**src/rtl/scara_kin_pkg.sv**
```systemverilog
// Shared types and constants for the SCARA kinematics blocks.
package scara_kin_pkg;

    localparam int unsigned ANGLE_W  = 13;
    localparam int unsigned POS_W    = 15;
    localparam int unsigned LEN_W    = 14;
    localparam int unsigned Z_W      = ANGLE_W + 3;
    localparam int unsigned K_W      = 16;
    localparam int unsigned CORDIC_K = 39797;
    localparam int unsigned ATAN_N   = 16;

    localparam int POS_MAX = (2 ** (POS_W - 1)) - 1;
    localparam int POS_MIN = -(2 ** (POS_W - 1));

    // atan(2^-i) in 16-bit binary-angle units (65536 = one revolution)
    localparam logic [Z_W-1:0] atan_tab [0:ATAN_N-1] = '{
        16'd8192, 16'd4836, 16'd2555, 16'd1297,
        16'd651,  16'd326,  16'd163,  16'd81,
        16'd41,   16'd20,   16'd10,   16'd5,
        16'd3,    16'd1,    16'd1,    16'd0
    };

    typedef enum logic [2:0] {
        FK_IDLE,
        FK_LOAD1,
        FK_ROT1,
        FK_LOAD2,
        FK_ROT2,
        FK_SUM,
        FK_DONE
    } fk_state_t;

    // Clamp a signed integer position into the POS_W output range
    function automatic logic [POS_W-1:0] sat_pos(input int v);
        if (v > POS_MAX) begin
            return POS_W'(POS_MAX);
        end else if (v < POS_MIN) begin
            return POS_W'(POS_MIN);
        end
        return POS_W'(v);
    endfunction

endpackage

```
**src/rtl/cordic_rotator.sv**
```systemverilog
// Iterative rotation-mode CORDIC: one micro-rotation per clock after start.
// done is high during the cycle in which the final iteration executes, so the
// caller can leave its rotate state on that edge and find x/y final next cycle.
module cordic_rotator
    import scara_kin_pkg::*;
#(
    parameter int unsigned ITER = 16,
    parameter int unsigned DW   = 22
) (
    input  logic          clk,
    input  logic          reset,
    input  logic          start,
    input  logic [DW-1:0] x0,
    input  logic [DW-1:0] y0,
    input  logic [Z_W-1:0] z0,
    output logic [DW-1:0] x,
    output logic [DW-1:0] y,
    output logic          done
);

    localparam int unsigned CNT_W = (ITER > 1) ? $clog2(ITER) : 1;

    logic signed [DW-1:0]  x_q, x_d, y_q, y_d;
    logic signed [Z_W-1:0] z_q, z_d;
    logic [CNT_W-1:0]      iter_q, iter_d;
    logic                  run_q, run_d;
    logic                  done_q, done_d;
    logic signed [DW-1:0]  x_sh_c, y_sh_c;
    logic signed [Z_W-1:0] atan_c;

    // Load on start, otherwise rotate toward z = 0 while running
    always_comb begin
        x_d    = x_q;
        y_d    = y_q;
        z_d    = z_q;
        iter_d = iter_q;
        run_d  = run_q;
        done_d = 1'b0;
        x_sh_c = x_q >>> iter_q;
        y_sh_c = y_q >>> iter_q;
        atan_c = $signed(atan_tab[4'(iter_q)]);
        if (start) begin
            x_d    = $signed(x0);
            y_d    = $signed(y0);
            z_d    = $signed(z0);
            iter_d = '0;
            run_d  = 1'b1;
            done_d = (ITER == 1);
        end else if (run_q) begin
            if (!z_q[Z_W-1]) begin
                x_d = x_q - y_sh_c;
                y_d = y_q + x_sh_c;
                z_d = z_q - atan_c;
            end else begin
                x_d = x_q + y_sh_c;
                y_d = y_q - x_sh_c;
                z_d = z_q + atan_c;
            end
            if (iter_q == CNT_W'(ITER - 1)) begin
                run_d = 1'b0;
            end else begin
                iter_d = iter_q + CNT_W'(1);
            end
            done_d = (ITER > 1) && (iter_q == CNT_W'(ITER - 2));
        end
    end

    // Rotator state registers
    always_ff @(posedge clk or posedge reset) begin
        if (reset) begin
            x_q    <= '0;
            y_q    <= '0;
            z_q    <= '0;
            iter_q <= '0;
            run_q  <= 1'b0;
            done_q <= 1'b0;
        end else begin
            x_q    <= x_d;
            y_q    <= y_d;
            z_q    <= z_d;
            iter_q <= iter_d;
            run_q  <= run_d;
            done_q <= done_d;
        end
    end

    assign x    = x_q;
    assign y    = y_q;
    assign done = done_q;

endmodule

```
**src/rtl/forward_kinematics.sv**
```systemverilog
// Two-link SCARA forward kinematics on one time-shared CORDIC rotator.
// Optional macro FK_ROUND_EN: round-half-up on the final fractional drop
// (default build truncates toward -inf).
module forward_kinematics
    import scara_kin_pkg::*;
#(
    parameter int unsigned ITER = 16,
    parameter int unsigned FRAC = 4
) (
    input  logic               clk,
    input  logic               reset,
    input  logic               enable,
    input  logic [ANGLE_W-1:0] th1,
    input  logic [ANGLE_W-1:0] th2,
    input  logic [LEN_W-1:0]   l1,
    input  logic [LEN_W-1:0]   l2,
    output logic               busy,
    output logic               dataReady,
    output logic [POS_W-1:0]   xPos,
    output logic [POS_W-1:0]   yPos
);

    localparam int unsigned DW     = 18 + FRAC;
    localparam int unsigned PROD_W = LEN_W + K_W;
    localparam logic signed [ANGLE_W:0] QTR  = (ANGLE_W + 1)'(2048);
    localparam logic signed [ANGLE_W:0] NQTR = -QTR;
    localparam logic signed [ANGLE_W:0] HALF = (ANGLE_W + 1)'(4096);
`ifdef FK_ROUND_EN
    localparam logic signed [DW-1:0] RND_HALF = DW'(2 ** (FRAC - 1));
`endif

    fk_state_t            state_q, state_d;
    logic [ANGLE_W-1:0]   th1_q, th1_d, th2_q, th2_d;
    logic [LEN_W-1:0]     l1_q, l1_d, l2_q, l2_d;
    logic signed [DW-1:0] acc_x_q, acc_x_d, acc_y_q, acc_y_d;
    logic                 busy_q, busy_d;
    logic                 ready_q, ready_d;
    logic [POS_W-1:0]     x_pos_q, x_pos_d, y_pos_q, y_pos_d;

    logic [ANGLE_W-1:0]       ang_c;
    logic signed [ANGLE_W:0]  ang_ext_c;
    logic [LEN_W-1:0]         len_c;
    logic [PROD_W-1:0]        prod_c;
    logic signed [DW-1:0]     mag_c;
    logic                     flip_c;
    logic [ANGLE_W-1:0]       z_pre_c;
    logic signed [DW-1:0]     x0_c;
    logic [Z_W-1:0]           z0_c;
    logic                     start_c;
    logic signed [DW-1:0]     rot_x, rot_y;
    logic                     rot_done;
    logic signed [DW-1:0]     sum_x_c, sum_y_c, rnd_x_c, rnd_y_c, int_x_c, int_y_c;

    // Rotator setup for the current link: angle select, K scaling, quadrant fold
    always_comb begin
        ang_c = th1_q;
        len_c = l1_q;
        if (state_q == FK_LOAD2) begin
            ang_c = ANGLE_W'(th1_q + th2_q);
            len_c = l2_q;
        end
        ang_ext_c = {ang_c[ANGLE_W-1], ang_c};
        prod_c    = PROD_W'(len_c) * PROD_W'(K_W'(CORDIC_K));
        mag_c     = $signed(DW'(prod_c >> (K_W - FRAC)));
        flip_c    = 1'b0;
        z_pre_c   = ang_c;
        if (ang_ext_c > QTR) begin
            flip_c  = 1'b1;
            z_pre_c = ANGLE_W'(ang_ext_c - HALF);
        end else if (ang_ext_c < NQTR) begin
            flip_c  = 1'b1;
            z_pre_c = ANGLE_W'(ang_ext_c + HALF);
        end
        x0_c    = flip_c ? -mag_c : mag_c;
        z0_c    = {z_pre_c, 3'b000};
        start_c = (state_q == FK_LOAD1) || (state_q == FK_LOAD2);
    end

    cordic_rotator #(
        .ITER (ITER),
        .DW   (DW)
    ) u_rot (
        .clk   (clk),
        .reset (reset),
        .start (start_c),
        .x0    (x0_c),
        .y0    (DW'(0)),
        .z0    (z0_c),
        .x     (rot_x),
        .y     (rot_y),
        .done  (rot_done)
    );

    // Second-link sum and fixed-point to integer conversion
    always_comb begin
        sum_x_c = acc_x_q + rot_x;
        sum_y_c = acc_y_q + rot_y;
`ifdef FK_ROUND_EN
        rnd_x_c = sum_x_c + RND_HALF;
        rnd_y_c = sum_y_c + RND_HALF;
`else
        rnd_x_c = sum_x_c;
        rnd_y_c = sum_y_c;
`endif
        int_x_c = rnd_x_c >>> FRAC;
        int_y_c = rnd_y_c >>> FRAC;
    end

    // Sequencing FSM: capture, two rotations, accumulate, publish
    always_comb begin
        state_d = state_q;
        th1_d   = th1_q;
        th2_d   = th2_q;
        l1_d    = l1_q;
        l2_d    = l2_q;
        acc_x_d = acc_x_q;
        acc_y_d = acc_y_q;
        ready_d = 1'b0;
        x_pos_d = x_pos_q;
        y_pos_d = y_pos_q;
        case (state_q)
            FK_IDLE: begin
                if (enable) begin
                    th1_d   = th1;
                    th2_d   = th2;
                    l1_d    = l1;
                    l2_d    = l2;
                    state_d = FK_LOAD1;
                end
            end
            FK_LOAD1: state_d = FK_ROT1;
            FK_ROT1: begin
                if (rot_done) begin
                    state_d = FK_LOAD2;
                end
            end
            FK_LOAD2: begin
                acc_x_d = rot_x;
                acc_y_d = rot_y;
                state_d = FK_ROT2;
            end
            FK_ROT2: begin
                if (rot_done) begin
                    state_d = FK_SUM;
                end
            end
            FK_SUM: begin
                acc_x_d = sum_x_c;
                acc_y_d = sum_y_c;
                x_pos_d = sat_pos(32'(int_x_c));
                y_pos_d = sat_pos(32'(int_y_c));
                ready_d = 1'b1;
                state_d = FK_DONE;
            end
            FK_DONE: state_d = FK_IDLE;
            default: state_d = FK_IDLE;
        endcase
        busy_d = (state_d != FK_IDLE);
    end

    // Control and datapath registers
    always_ff @(posedge clk or posedge reset) begin
        if (reset) begin
            state_q <= FK_IDLE;
            th1_q   <= '0;
            th2_q   <= '0;
            l1_q    <= '0;
            l2_q    <= '0;
            acc_x_q <= '0;
            acc_y_q <= '0;
            busy_q  <= 1'b0;
            ready_q <= 1'b0;
            x_pos_q <= '0;
            y_pos_q <= '0;
        end else begin
            state_q <= state_d;
            th1_q   <= th1_d;
            th2_q   <= th2_d;
            l1_q    <= l1_d;
            l2_q    <= l2_d;
            acc_x_q <= acc_x_d;
            acc_y_q <= acc_y_d;
            busy_q  <= busy_d;
            ready_q <= ready_d;
            x_pos_q <= x_pos_d;
            y_pos_q <= y_pos_d;
        end
    end

    assign busy      = busy_q;
    assign dataReady = ready_q;
    assign xPos      = x_pos_q;
    assign yPos      = y_pos_q;

endmodule
```
**config.mk**
```make
export PLATFORM = ihp-sg13g2
export DESIGN_NAME = forward_kinematics
export DESIGN_NICKNAME = d
export VERILOG_FILES = /design/src/rtl/scara_kin_pkg.sv /design/src/rtl/cordic_rotator.sv /design/src/rtl/forward_kinematics.sv
export SDC_FILE = /design/constraint.sdc
export NUM_CORES = 1
export LEC_CHECK = 0
export ABC_AREA = 1
export BUFFER_PORTS_ARGS = -buffer_cell sg13g2_buf_2
export CAP_MARGIN = 20
export CORE_MARGIN = 22
export CORE_UTILIZATION = 45
export CTS_CLUSTER_SIZE = 5
export DETAILED_ROUTE_END_ITERATION = 10
export PLACE_DENSITY_LB_ADDON = 0.08
export SKIP_CTS_REPAIR_TIMING = 1
export SLEW_MARGIN = 10
export SYNTH_ARGS = -nofsm -noshare
export SYNTH_HDL_FRONTEND = slang
export SYNTH_SLANG_ARGS = --single-unit
```
**constraint.sdc**
```tcl
create_clock -name clk -period 5.25 [get_ports clk]
set_input_delay 1.05 -clock clk [delete_from_list [all_inputs] [get_ports clk]]
set_output_delay 1.05 -clock clk [all_outputs]
set_load 0.03 [all_outputs]
```
# ---- Word-level counts from Yosys, hierarchy flattened
# Memory sizes are Yosys's and may differ from the RTL's.
# Cells that the tools add are included.
# W data, S select, Z words.
dict set report op_classes {
  n_addsub 13
  mul 1
  div 0
  magnitude_cmp 7
  eq_ne 8
  n_shift 2
  muxes 45
  n_bitwise 1
  n_reduce_logical 7
}
# operator n
set ops {}
lappend ops {{$mux W22} 7}
lappend ops {{$mux W15} 6}
lappend ops {{$add A22 B22 Y22} 4}
lappend ops {{$pmux W22 S2} 2}
lappend ops {{$mux W16} 5}
lappend ops {{$sshr A22 B4 Y22} 2}
lappend ops {{$sub A22 B22 Y22} 2}
lappend ops {{$mux W13} 3}
lappend ops {{$gt A18 B15 Y1 const B} 2}
lappend ops {{$lt A18 B15 Y1 const B} 2}
lappend ops {{$mul A14 B16 Y30 const B} 1}
lappend ops {{$neg A18 Y22} 1}
lappend ops {{$pmux W3 S6} 1}
lappend ops {{$add A16 B16 Y16} 1}
lappend ops {{$sub A16 B16 Y16} 1}
lappend ops {{$mux W1} 14}
lappend ops {{$mux W14} 1}
lappend ops {{$add A13 B13 Y13} 1}
lappend ops {{$add A13 B13 Y13 const B} 1}
lappend ops {{$gt A13 B13 Y1 const B} 1}
lappend ops {{$lt A13 B12 Y1 const B} 1}
lappend ops {{$sub A13 B13 Y13 const B} 1}
lappend ops {{$mux W4} 3}
lappend ops {{$mux W3} 3}
lappend ops {{other kinds (13)} 18}
dict set report totals {
  regBits 199
  latchBits 0
  ram_bits 0
  romBits 256
  input_bits 57
  output_inout_bits 32
  word_cells 102
  mem_count 1
}
# name words width rd rd_ports_with_merged_regs wr line_no
set memory_table {}
lappend memory_table {{(no name shown)} 16 16 1 0 0 cordic_rotator.sv:41} ;# atan_c = $signed(atan_tab[4'(iter_q)]);

# ---- Longest topological paths before layout
# Gate-level depths: netlist of run 1.
dict set report depth {
  word_depth 8
  ltp_mapped 47
  mapped_depth_nobuf 44
}

# ---- Cells and area by module
# A second synthesis of run 1 with hierarchy kept.
dict set report unflattened {
  hier_cells 3259
  area_unflattened_um2 37402.1
}
# module n_inst cells_each area_per_inst_um2 seq_area_each_um2
set modules_own_cells {}
lappend modules_own_cells {forward_kinematics 1 1968 23306.6 6515.5}
lappend modules_own_cells {cordic_rotator 1 1291 14095.5 3233.3}

# ---- Worst setup path after synthesis of run 1
# OpenSTA, ideal clock, no wires.
dict set report synth_path {
  kind {register to register}
  start {reg state_q[0]}
  end {reg u_rot.x_q[20], in the netlist u_rot.x[20]}
  setup_ps 127
  arrival_time_ps 3788
  required_time_ps 5123
  path_slack_ps 1334
  stages_incl_launch_ff 40
  synth_period_minus_slack_ps 3916
  path_cell_list {dfrbpq_1 buf_16 nand3_1 buf_4 buf_16 buf_16 buf_16 o21ai_1 nand2_2 buf_8 nand2_2 buf_8 xnor2_1 xor2_1 xnor2_1 xor2_1 xor2_1 and2_1 (+4 left out) nand2_2 nand2_2 nand3b_1 buf_2 nand3_1 buf_4 nor2_1 nand2_1 nand2_2 xnor2_1 nor3_2 nand4_1 nor3_2 nand4_1 nand2_2 nand3_1 nand2_2 nand3_1}
}
dict set report synth_between {
  elab_chain_cells 7
  word_cells_on_any_way 14
  classes_between {add/sub (1); mul (1); order compare (2); eq/ne (2); mux (6); reduce/logical (2)}
}
# item line_no
set synth_rtl {}
lappend synth_rtl {{start, declared} forward_kinematics.sv:32} ;# fk_state_t state_q, state_d;
lappend synth_rtl {{start signal, assigned} forward_kinematics.sv:176} ;# state_q <= state_d;
lappend synth_rtl {{parallel branches: the longest is 7 deep, another holds $mul A14 B16 Y30} -}
lappend synth_rtl {{end signal, assigned} cordic_rotator.sv:71} ;# x_q <= '0;
lappend synth_rtl {{end signal, assigned} cordic_rotator.sv:78} ;# x_q <= x_d;
lappend synth_rtl {{end, declared} cordic_rotator.sv:23} ;# logic signed [DW-1:0] x_q, x_d, y_q, y_d;
# Several ways; the timed one is not identified.
# A chain may end at the register's enable or synchronous reset.

# ---- Worst setup path in the final report of run 1
dict set report layout_path {
  start {reg state_q[2]}
  end {reg u_rot.x_q[21], in the netlist u_rot.x[21]}
}
# The elaborated chain is that of the path after synthesis.

==> impl_results.md, run 1 <==
* Status: finished, violations left
* Area of the multi-input gates at 23500 µm²
* Share of layout cells above drive strength 1 at 7.72%
* Time the worst path needs with I/O delays and setup at 4810 ps
* Post-route worst setup slack at 442 ps
* Min-delay src: l2_q[3]$_DFFE_PP0P_
* Vias per cell at 6.06
* Final setup viols at 0
* Wire length on Metal2 at 43.8 mm
* Max-fanout violation count at 1
* CP max stage cell: o21ai_1
* Clk_skew at 26.4 ps
* Initial Util at 45.2%
* Rel. slew slack at 73.8%
* Root Buffer: buf_16
* Total track usage at 9.71%
* Htree depth at 5
* TritonCTS clock tree: built
* Post-synth net total at 3319
* Clk sinks at 199
* RSZ-0062 raised after global routing: false
* Die Ht at 332 µm
* Pre-CTS setup slack at 169 ps
* CTS Buf Count at 49
* Syn_area_per_cell at 11.4 µm²
* Highest-count cells in the layout ignoring fill and taps: nand2_1, nor2_1, inv_1
* GRT Residual Overflow at 0
* Num rows at 76
* Top Usage Layer GRT: Metal2
* Yosys reg bits at 199
* Period utilization at 91.6%
* Commonest non-fill, non-tap cell in the layout: nand2_1
* Fillcell total at 5213
* Clk Latency, worst-skew pair at 330 ps
* Drt total wl at 82.4 mm
* Worst-path maximum fanout at 8
* Area grow syn2layout at 6.48%
* Max-cap violations at 0
* DRT Pass-1 Iters at 5
* Critical path type: reg2reg
* Die Footprint at 110000 µm²
* GR Layer Usage Metal3 at 14.8%
* Metal4 wire len at 4.01 mm
* Initial antenna violation count at 0
* Global-route wire length before repair at 129 mm
* DRC at 0
* Crit path top cell by count: nand2_1
* Critical path arrival at 5000 ps
* Largest net degree at the start of global routing at 17
* Utilization after layout at 48.1%
* Metal3 wire len at 34.4 mm
* Nets at 3457
* Fmax at 208 MHz
* Endpoint class of the critical path: flop
* Hold Violations, Final at 0
* Sequential share of the synthesized area at 26.1%
* Reg clk slew, reported paths at 20 ps
* Worst setup path start: state_q[2]$_DFF_PP0_
* Hold crit path type: reg2reg
* Deepest clock path buffer count at 3
* Worst-margin pin slew at 657 ps
* Core ar. at 82600 µm²
* I/O pin count at 89
* Routed Antenna Nets at 0
* Setup tns final at 0 ps
* Routed via count at 20600
* GP Congestion at 0.525
* Yosys cell types at 37
* CP required at 5440 ps
* Tap cells at 0
* Failing checks: fanout limit
* Routed wire per std cell at 24.2 µm
* Register area at 9750 µm²
* Syn Inst Count at 3262
* Max Slew Vio Count at 0
* Metal4 track demand over resource at 0.480%
* Ant. Diodes at 0
* Warnings, synthesis at 1
* Worst stage delay on the critical path at 280 ps
* Vias in the first global route at 20100
* First DRT Iteration DRCs at 992
* Port Buffers at 88
* Post-Syn Area at 37300 µm²
* R2r startpoint: state_q[2]$_DFF_PP0_
* HPWL after DPL at 68.8 mm
* Startpoint types: flop
* Die width at 332 µm
* Metal2 Usage GRT at 24.6%
[Yosys cell counts, drive strengths merged]
library cell / number / area share, %
nand2: 734 / 15
nor2: 363 / 7.2
inv: 345 / 5.2
o21ai: 278 / 6.8
a21oi: 248 / 6.1
buf: 200 / 5.7
dfrbpq: 199 / 26
xnor2: 180 / 7.0
nand3: 150 / 3.6
nand2b: 131 / 3.3
xor2: 111 / 4.3
a22oi: 89 / 2.6
nor2b: 66 / 1.6
and2: 36 / 0.88
nand3b: 33 / 1.1
mux2: 25 / 1.2
nor3: 24 / 0.62
a21o: 23 / 0.78
nand4: 10 / 0.29
a221oi: 8 / 0.31
nor4: 4 / 0.15
or2: 3 / 0.073
and3: 2 / 0.068
[worst max-delay path, delay by kind of cell, from the launching register on]
family                    cells  cell delay (ps)
and+or+nand+nor              20             2320
AOI/OAI and AO/OA             2              380
DFF                           1              250
xor gates and xnor gates      7             1100
buffers and inverters         6              620
[cell families (layout without fill, tap and decap cells)]
group                     count (synthesis)  count (layout)  share of synthesized area (%)
buffers and inverters                   545             688                           10.9
xor gates and xnor gates                291             291                           11.3
DFF                                     199             199                           26.1
muxes                                    25              25                           1.22
AOI/OAI and AO/OA                       646             646                           16.6
and+or+nand+nor                        1556            1556                           33.9
[stage by stage]
| step | hold slack, ps | std cells | instance area [µm²] |
|---|---|---|---|
| 2_1_floorplan | 267 | 3262 | 37300 |
| 3_3_place_gp | 285 | 3327 | 37300 |
| 3_5_place_dp | 286 | 3327 | 37300 |
| 4_1_cts | 293 | 3383 | 39600 |
| 5_1_grt | 309 | 3405 | 39700 |
| 6_report | 292 | 3405 | 39700 |
[per-layer routing]
layer	vias to the layer above	part of all wire [%]
Metal5	-	0.16
Metal2	9241	53
Metal3	549	42
Metal4	7	4.9
Metal1	10800	-
[worst paths after layout]
kind                                            to  slack [ps]  depth (start not counted)
setup / recovery           u_rot.x[21]$_DFFE_PP0P_         440                         35
hold / removal                 l2_q[3]$_DFFE_PP0P_         290                          2
setup reg to reg           u_rot.x[21]$_DFFE_PP0P_         440                         35
max in group asynchronous     xPos[14]$_DFFE_PP0P_        2980                          6
hold reg to reg                l2_q[3]$_DFFE_PP0P_         290                          2
min in group asynchronous     th2_q[2]$_DFFE_PP0P_        1220                          2
[state kept, by name, summed over array words and instances (netlist names)]
name / cells
acc_y_q: 22
th1_q: 13
u_rot.y: 22
u_rot.run_q: 1
l2_q: 14
xPos: 15
u_rot.z_q: 16
l1_q: 14
dataReady: 1
state_q: 3
u_rot.iter_q: 4
busy: 1
th2_q: 13
yPos: 15
u_rot.done: 1
acc_x_q: 22
u_rot.x: 22
[cell type report]
class / instances / share of cell area (%)
inverters: 345 / 4.92
flip-flops and latches: 199 / 24.5
clock inverters: 7 / 0.0959
repair buffers: 287 / 5.71
clock buffers: 49 / 5.59
multi-input cells: 2518 / 59.2
Power of run 1 is left out: the tool's default activity adds up to more than one toggle a clock period on the data nets, which glitch-free logic cannot reach.
==> run 2, diff against run 1 <==
--- a/config.mk
+++ b/config.mk
@@ -12,6 +12,7 @@
 export CORE_UTILIZATION = 45
 export CTS_CLUSTER_SIZE = 5
 export DETAILED_ROUTE_END_ITERATION = 10
+export MAX_ROUTING_LAYER = Metal4
 export PLACE_DENSITY_LB_ADDON = 0.08
 export SKIP_CTS_REPAIR_TIMING = 1
 export SLEW_MARGIN = 10
==> constraint.sdc (replaced) <==
create_clock -name clk -period 4.5 [get_ports clk]
set_input_delay 0.9 -clock clk [delete_from_list [all_inputs] [get_ports clk]]
set_output_delay 0.9 -clock clk [all_outputs]
set_load 0.03 [all_outputs]
==> impl_results.md, run 2 (synthesis results as in run 1) <==
* Die width at 332 µm
* Top Usage Layer GRT: Metal2
* Die Footprint at 110000 µm²
* Status: finished, violations left
* Max-cap violations at 0
* Metal4 track demand over resource at 0.150%
* Fin Hold WS at 286 ps
* Total track usage at 13.4%
* Die Ht at 332 µm
* CP max stage cell: dfrbpq_2
* Clk Latency, worst-skew pair at 360 ps
* Post-route worst setup slack at 216 ps
* Tap cells at 0
* Worst setup path start: state_q[2]$_DFF_PP0_
* Metal4 wire len at 3.25 mm
* Min-delay src: l1_q[1]$_DFFE_PP0P_
* Initial Util at 45.2%
* DRT Pass-1 Iters at 5
* Final setup viols at 0
* Failing checks: fanout limit
* Num rows at 76
* Critical path type: reg2reg
* Metal3 wire len at 35.5 mm
* Max-fanout violation count at 1
* Share of layout cells above drive strength 1 at 9.32%
* Fmax at 233 MHz
* Utilization after layout at 49.5%
* Routed Antenna Nets at 0
* Hold Violations, Final at 0
* Port Buffers at 88
* Area grow syn2layout at 9.56%
* Htree depth at 5
* Ant. Diodes at 0
* CTS Buf Count at 49
* Pre-CTS setup slack at 33.9 ps
* GR Layer Usage Metal3 at 15.1%
* First DRT Iteration DRCs at 1029
* Vias in the first global route at 20500
* RSZ-0062 raised after global routing: true
* Hold crit path type: reg2reg
* R2r startpoint: state_q[2]$_DFF_PP0_
* Core ar. at 82600 µm²
* Routed wire per std cell at 23.6 µm
* Startpoint types: flop
* Time the worst path needs with I/O delays and setup at 4280 ps
* CP required at 4740 ps
* GP Congestion at 0.639
* Initial antenna violation count at 0
* Reg clk slew, reported paths at 20 ps
* Root Buffer: buf_16
* Worst stage delay on the critical path at 230 ps
* Drt total wl at 83.4 mm
* Critical path arrival at 4530 ps
* I/O pin count at 89
* Vias per cell at 5.95
* Max Slew Vio Count at 0
* Global-route wire length before repair at 129 mm
* TritonCTS clock tree: built
* Worst-path maximum fanout at 8
* Worst-margin pin slew at 694 ps
* Crit path top cell by count: xnor2_1
* HPWL after DPL at 68.5 mm
* Finished layout cell area at 40900 µm²
* Endpoint class of the critical path: flop
* Nets at 3582
* Metal2 Usage GRT at 24.5%
* Placed inst area at 37700 µm²
* Clk sinks at 199
* Largest net degree at the start of global routing at 17
* Deepest clock path buffer count at 3
* DRC at 0
* Routed via count at 21000
* Commonest non-fill, non-tap cell in the layout: nand2_1
* Clk_skew at 95.7 ps
* GRT Residual Overflow at 0
* Rel. slew slack at 72.3%
* Period utilization at 95.2%
* Fillcell total at 5183
* Wire length on Metal2 at 44.7 mm
* Highest-count cells in the layout ignoring fill and taps: nand2_1, nor2_1, inv_1
-- run 2: cell count changes in the layout (fill, tap and decap cells not counted), moves of 3 or more --
cell and delta:
nor2_2 +7, nand2_2 +23, dfrbpq_1 -3, a21oi_1 -3, buf_4 +3, nor2_1 -7, buf_1 +100, buf_2 +20
nand2_1 -23, dfrbpq_2 +3, a21oi_2 +3
-- run 2: stage by stage --
step	TNS (ps)	cells
2_1_floorplan	0	3262
3_3_place_gp	0	3380
3_5_place_dp	0	3380
4_1_cts	-289	3436
5_1_grt	-528	3530
6_report	0	3530
-- run 2: final timing paths --
check	endpoint	slack [ps]	cells after the start
worst min-delay path	l1_q[1]$_DFFE_PP0P_	290	2
worst min register to register	l1_q[1]$_DFFE_PP0P_	290	2
worst max register to register	u_rot.x[17]$_DFFE_PP0P_	220	38
max in group asynchronous	yPos[6]$_DFFE_PP0P_	2550	6
worst max-delay path	u_rot.x[17]$_DFFE_PP0P_	220	38
min in group asynchronous	th2_q[1]$_DFFE_PP0P_	920	2
-- run 2: critical path: cells and delay by family, from the launching register on --
family | cells | cell delay (ps)
buffers and inverters | 9 | 780
and+or+nand+nor | 17 | 1630
xor gates and xnor gates | 9 | 1320
DFF | 1 | 230
AOI/OAI and AO/OA | 3 | 260
-- run 2: area by class of cell --
type	count	area, µm²	share of cell area, %
clock inverter	7	38.1	0.0932
inverter	345	1960	4.79
sequential	199	9750	23.9
timing repair buffer	412	3270	7.99
multi-input combinational	2518	23700	57.8
clock buffer	49	2220	5.44
-- run 2: layer usage --
metal | up-vias | part of all wire, %
Metal2 | 9437 | 54
Metal4 | 0 | 3.9
Metal1 | 11100 | -
Metal5 | - | 0
Metal3 | 496 | 43
Power of run 2 is left out for the same reason.
==> run 3, diff against run 2 <==
--- a/config.mk
+++ b/config.mk
@@ -5,7 +5,6 @@
 export SDC_FILE = /design/constraint.sdc
 export NUM_CORES = 1
 export LEC_CHECK = 0
-export ABC_AREA = 1
 export BUFFER_PORTS_ARGS = -buffer_cell sg13g2_buf_2
 export CAP_MARGIN = 20
 export CORE_MARGIN = 22
@@ -14,6 +13,7 @@
 export DETAILED_ROUTE_END_ITERATION = 10
 export MAX_ROUTING_LAYER = Metal4
 export PLACE_DENSITY_LB_ADDON = 0.08
+export SETUP_SLACK_MARGIN = 0.02
 export SKIP_CTS_REPAIR_TIMING = 1
 export SLEW_MARGIN = 10
 export SYNTH_ARGS = -nofsm -noshare
==> impl_results.md, run 3 <==
* Vias in the first global route at 28600
* Largest net degree at the start of global routing at 17
* Period utilization at 96.2%
* R2R depth at 40
* Worst stage delay on the critical path at 250 ps
* Post-synth net total at 4217
* Setup tns final at 0 ps
* Ant. Diodes at 0
* FF-to-FF setup slack at 170 ps
* Failing checks: fanout limit
* Drt total wl at 129 mm
* Yosys cell types at 40
* TritonCTS clock tree: built
* GP Congestion at 0.661
* WHS Path Cells at 2
* Port Buffers at 88
* Cells after DPL at 4251
* Htree depth at 5
* Sequential share of the synthesized area at 18.7%
* Clk sinks at 199
* Utilization after layout at 48.0%
* Max Slew Vio Count at 0
* Syn_area_per_cell at 12.5 µm²
* Post-synth top flop: dfrbpq_1
* Critical path arrival at 4530 ps
* Die Footprint at 147000 µm²
* Max-fanout violation count at 1
* GRT Residual Overflow at 0
* I/O pin count at 89
* Deepest clock path buffer count at 3
* CP required at 4700 ps
* Warnings, synthesis at 1
* Finished Layout Cells at 4444
* Endpoint class of the critical path: flop
* Hold path endpoint: yPos[14]$_DFFE_PP0P_
* Share of layout cells above drive strength 1 at 7.70%
* RSZ-0062 raised after global routing: true
* Die width at 384 µm
* Hold crit path type: reg2reg
* Routed Antenna Nets at 0
* Initial Util at 45.5%
* Tap cells at 0
* Worst-path maximum fanout at 5
* Critical path type: reg2reg
* Vias per cell at 6.57
* Worst reg2reg endpoint: acc_y_q[15]$_DFFE_PP0P_
* Core ar. at 114000 µm²
* Min-delay src: yPos[14]$_DFFE_PP0P_
* Time the worst path needs with I/O delays and setup at 4330 ps
* Status: finished, violations left
* Highest-count cells in the layout ignoring fill and taps: buf_1, o21ai_1, nor2_1
* Final setup viols at 0
* Max-cap violations at 0
* Total track usage at 15.3%
* Post-Syn Area at 52000 µm²
* Routed wire per std cell at 29.1 µm
* Global-route wire length before repair at 194 mm
* Reg clk slew, reported paths at 20 ps
* Largest area contributor in the netlist: dfrbpq_1
* Root Buffer: buf_16
* Die Ht at 384 µm
* HPWL after DPL at 104 mm
* Worst-margin pin slew at 658 ps
* Syn Inst Count at 4160
* Startpoint types: flop
* Nets at 4496
* DRT Pass-1 Iters at 5
* Count leader, synth: o21ai_1
* DRC at 0
* Num rows at 89
* Crit path top cell by count: buf_1
* First DRT Iteration DRCs at 1666
* CTS Buf Count at 49
* Largest cells by area after synthesis: dfrbpq_1, xnor2_1, mux2_1
* Hold Violations, Final at 0
* Rel. slew slack at 73.8%
* Clk Latency, worst-skew pair at 320 ps
* Routed via count at 29200
* Synth top cells by count: o21ai_1, nor2_1, a21oi_1, nand2_1, xnor2_1
* R2r startpoint: u_rot.y[1]$_DFFE_PP0P_
* Synth top area share at 18.7%
* Clk_skew at 21.7 ps
* Fmax at 231 MHz
* Initial antenna violation count at 0
* Commonest non-fill, non-tap cell in the layout: buf_1
* CP max stage cell: o21ai_1
* Yosys reg bits at 199
* Area grow syn2layout at 5.45%
## run 3: metrics by stage
step / setup WS, ps / hold WS, ps / instance area [µm²]
global placement: 58.8 / 290 / 51300
detailed placement: 8.75 / 292 / 51300
floorplan: 502 / 286 / 52000
global route: -171 / 322 / 54900
CTS: 16.0 / 299 / 53500
finish: 173 / 308 / 54900
## run 3: cell families (layout without fill, tap and decap cells)
group / after synthesis / count (layout) / share of synthesized area (%)
mux: 257 / 257 / 10.7
xor+xnor: 437 / 437 / 12.2
simple gates: 1503 / 1503 / 24.9
flops: 199 / 199 / 18.7
compound gates: 1057 / 1057 / 20.5
buf+inv: 707 / 991 / 13.0
## run 3: worst max path at each step
stage / from / end / slack (ps) / cells past startpoint
final: u_rot.y[1]$_DFFE_PP0P_ / acc_y_q[15]$_DFFE_PP0P_ / 170 / 40
after global routing: acc_y_q[1]$_DFFE_PP0P_ / acc_y_q[15]$_DFFE_PP0P_ / -170 / 39
after CTS: acc_x_q[1]$_DFFE_PP0P_ / xPos[9]$_DFFE_PP0P_ / 20 / 27
after global placement: state_q[0]$_DFF_PP0_ / u_rot.x[19]$_DFFE_PP0P_ / 60 / 30
after floorplan: state_q[0]$_DFF_PP0_ / u_rot.x[18]$_DFFE_PP0P_ / 500 / 33
after detailed placement: acc_x_q[1]$_DFFE_PP0P_ / xPos[9]$_DFFE_PP0P_ / 9 / 27
## run 3: per-layer routing
metal,routed length [µm],track usage (%),vias to the layer above
Metal5,0,-,-
Metal4,5330,0.308,0
Metal2,62400,25.2,13600
Metal3,61700,19.3,765
Metal1,-,-,14900
## run 3: final cells by class
cell class	count	area [µm²]
clock inverters	7	38.1
clock buffers	49	2220
multi-input cells	3254	35800
repair buffers	796	6330
inverters	139	767
flip-flops and latches	199	9750
fillers	7175	59500
## run 3: critical path: cells and delay by family (launching register included)
family,cells,cell delay [ps]
flops,1,220
compound gates,9,1290
buf+inv,25,1890
simple gates,6,790
Power of run 3 is left out for the same reason.
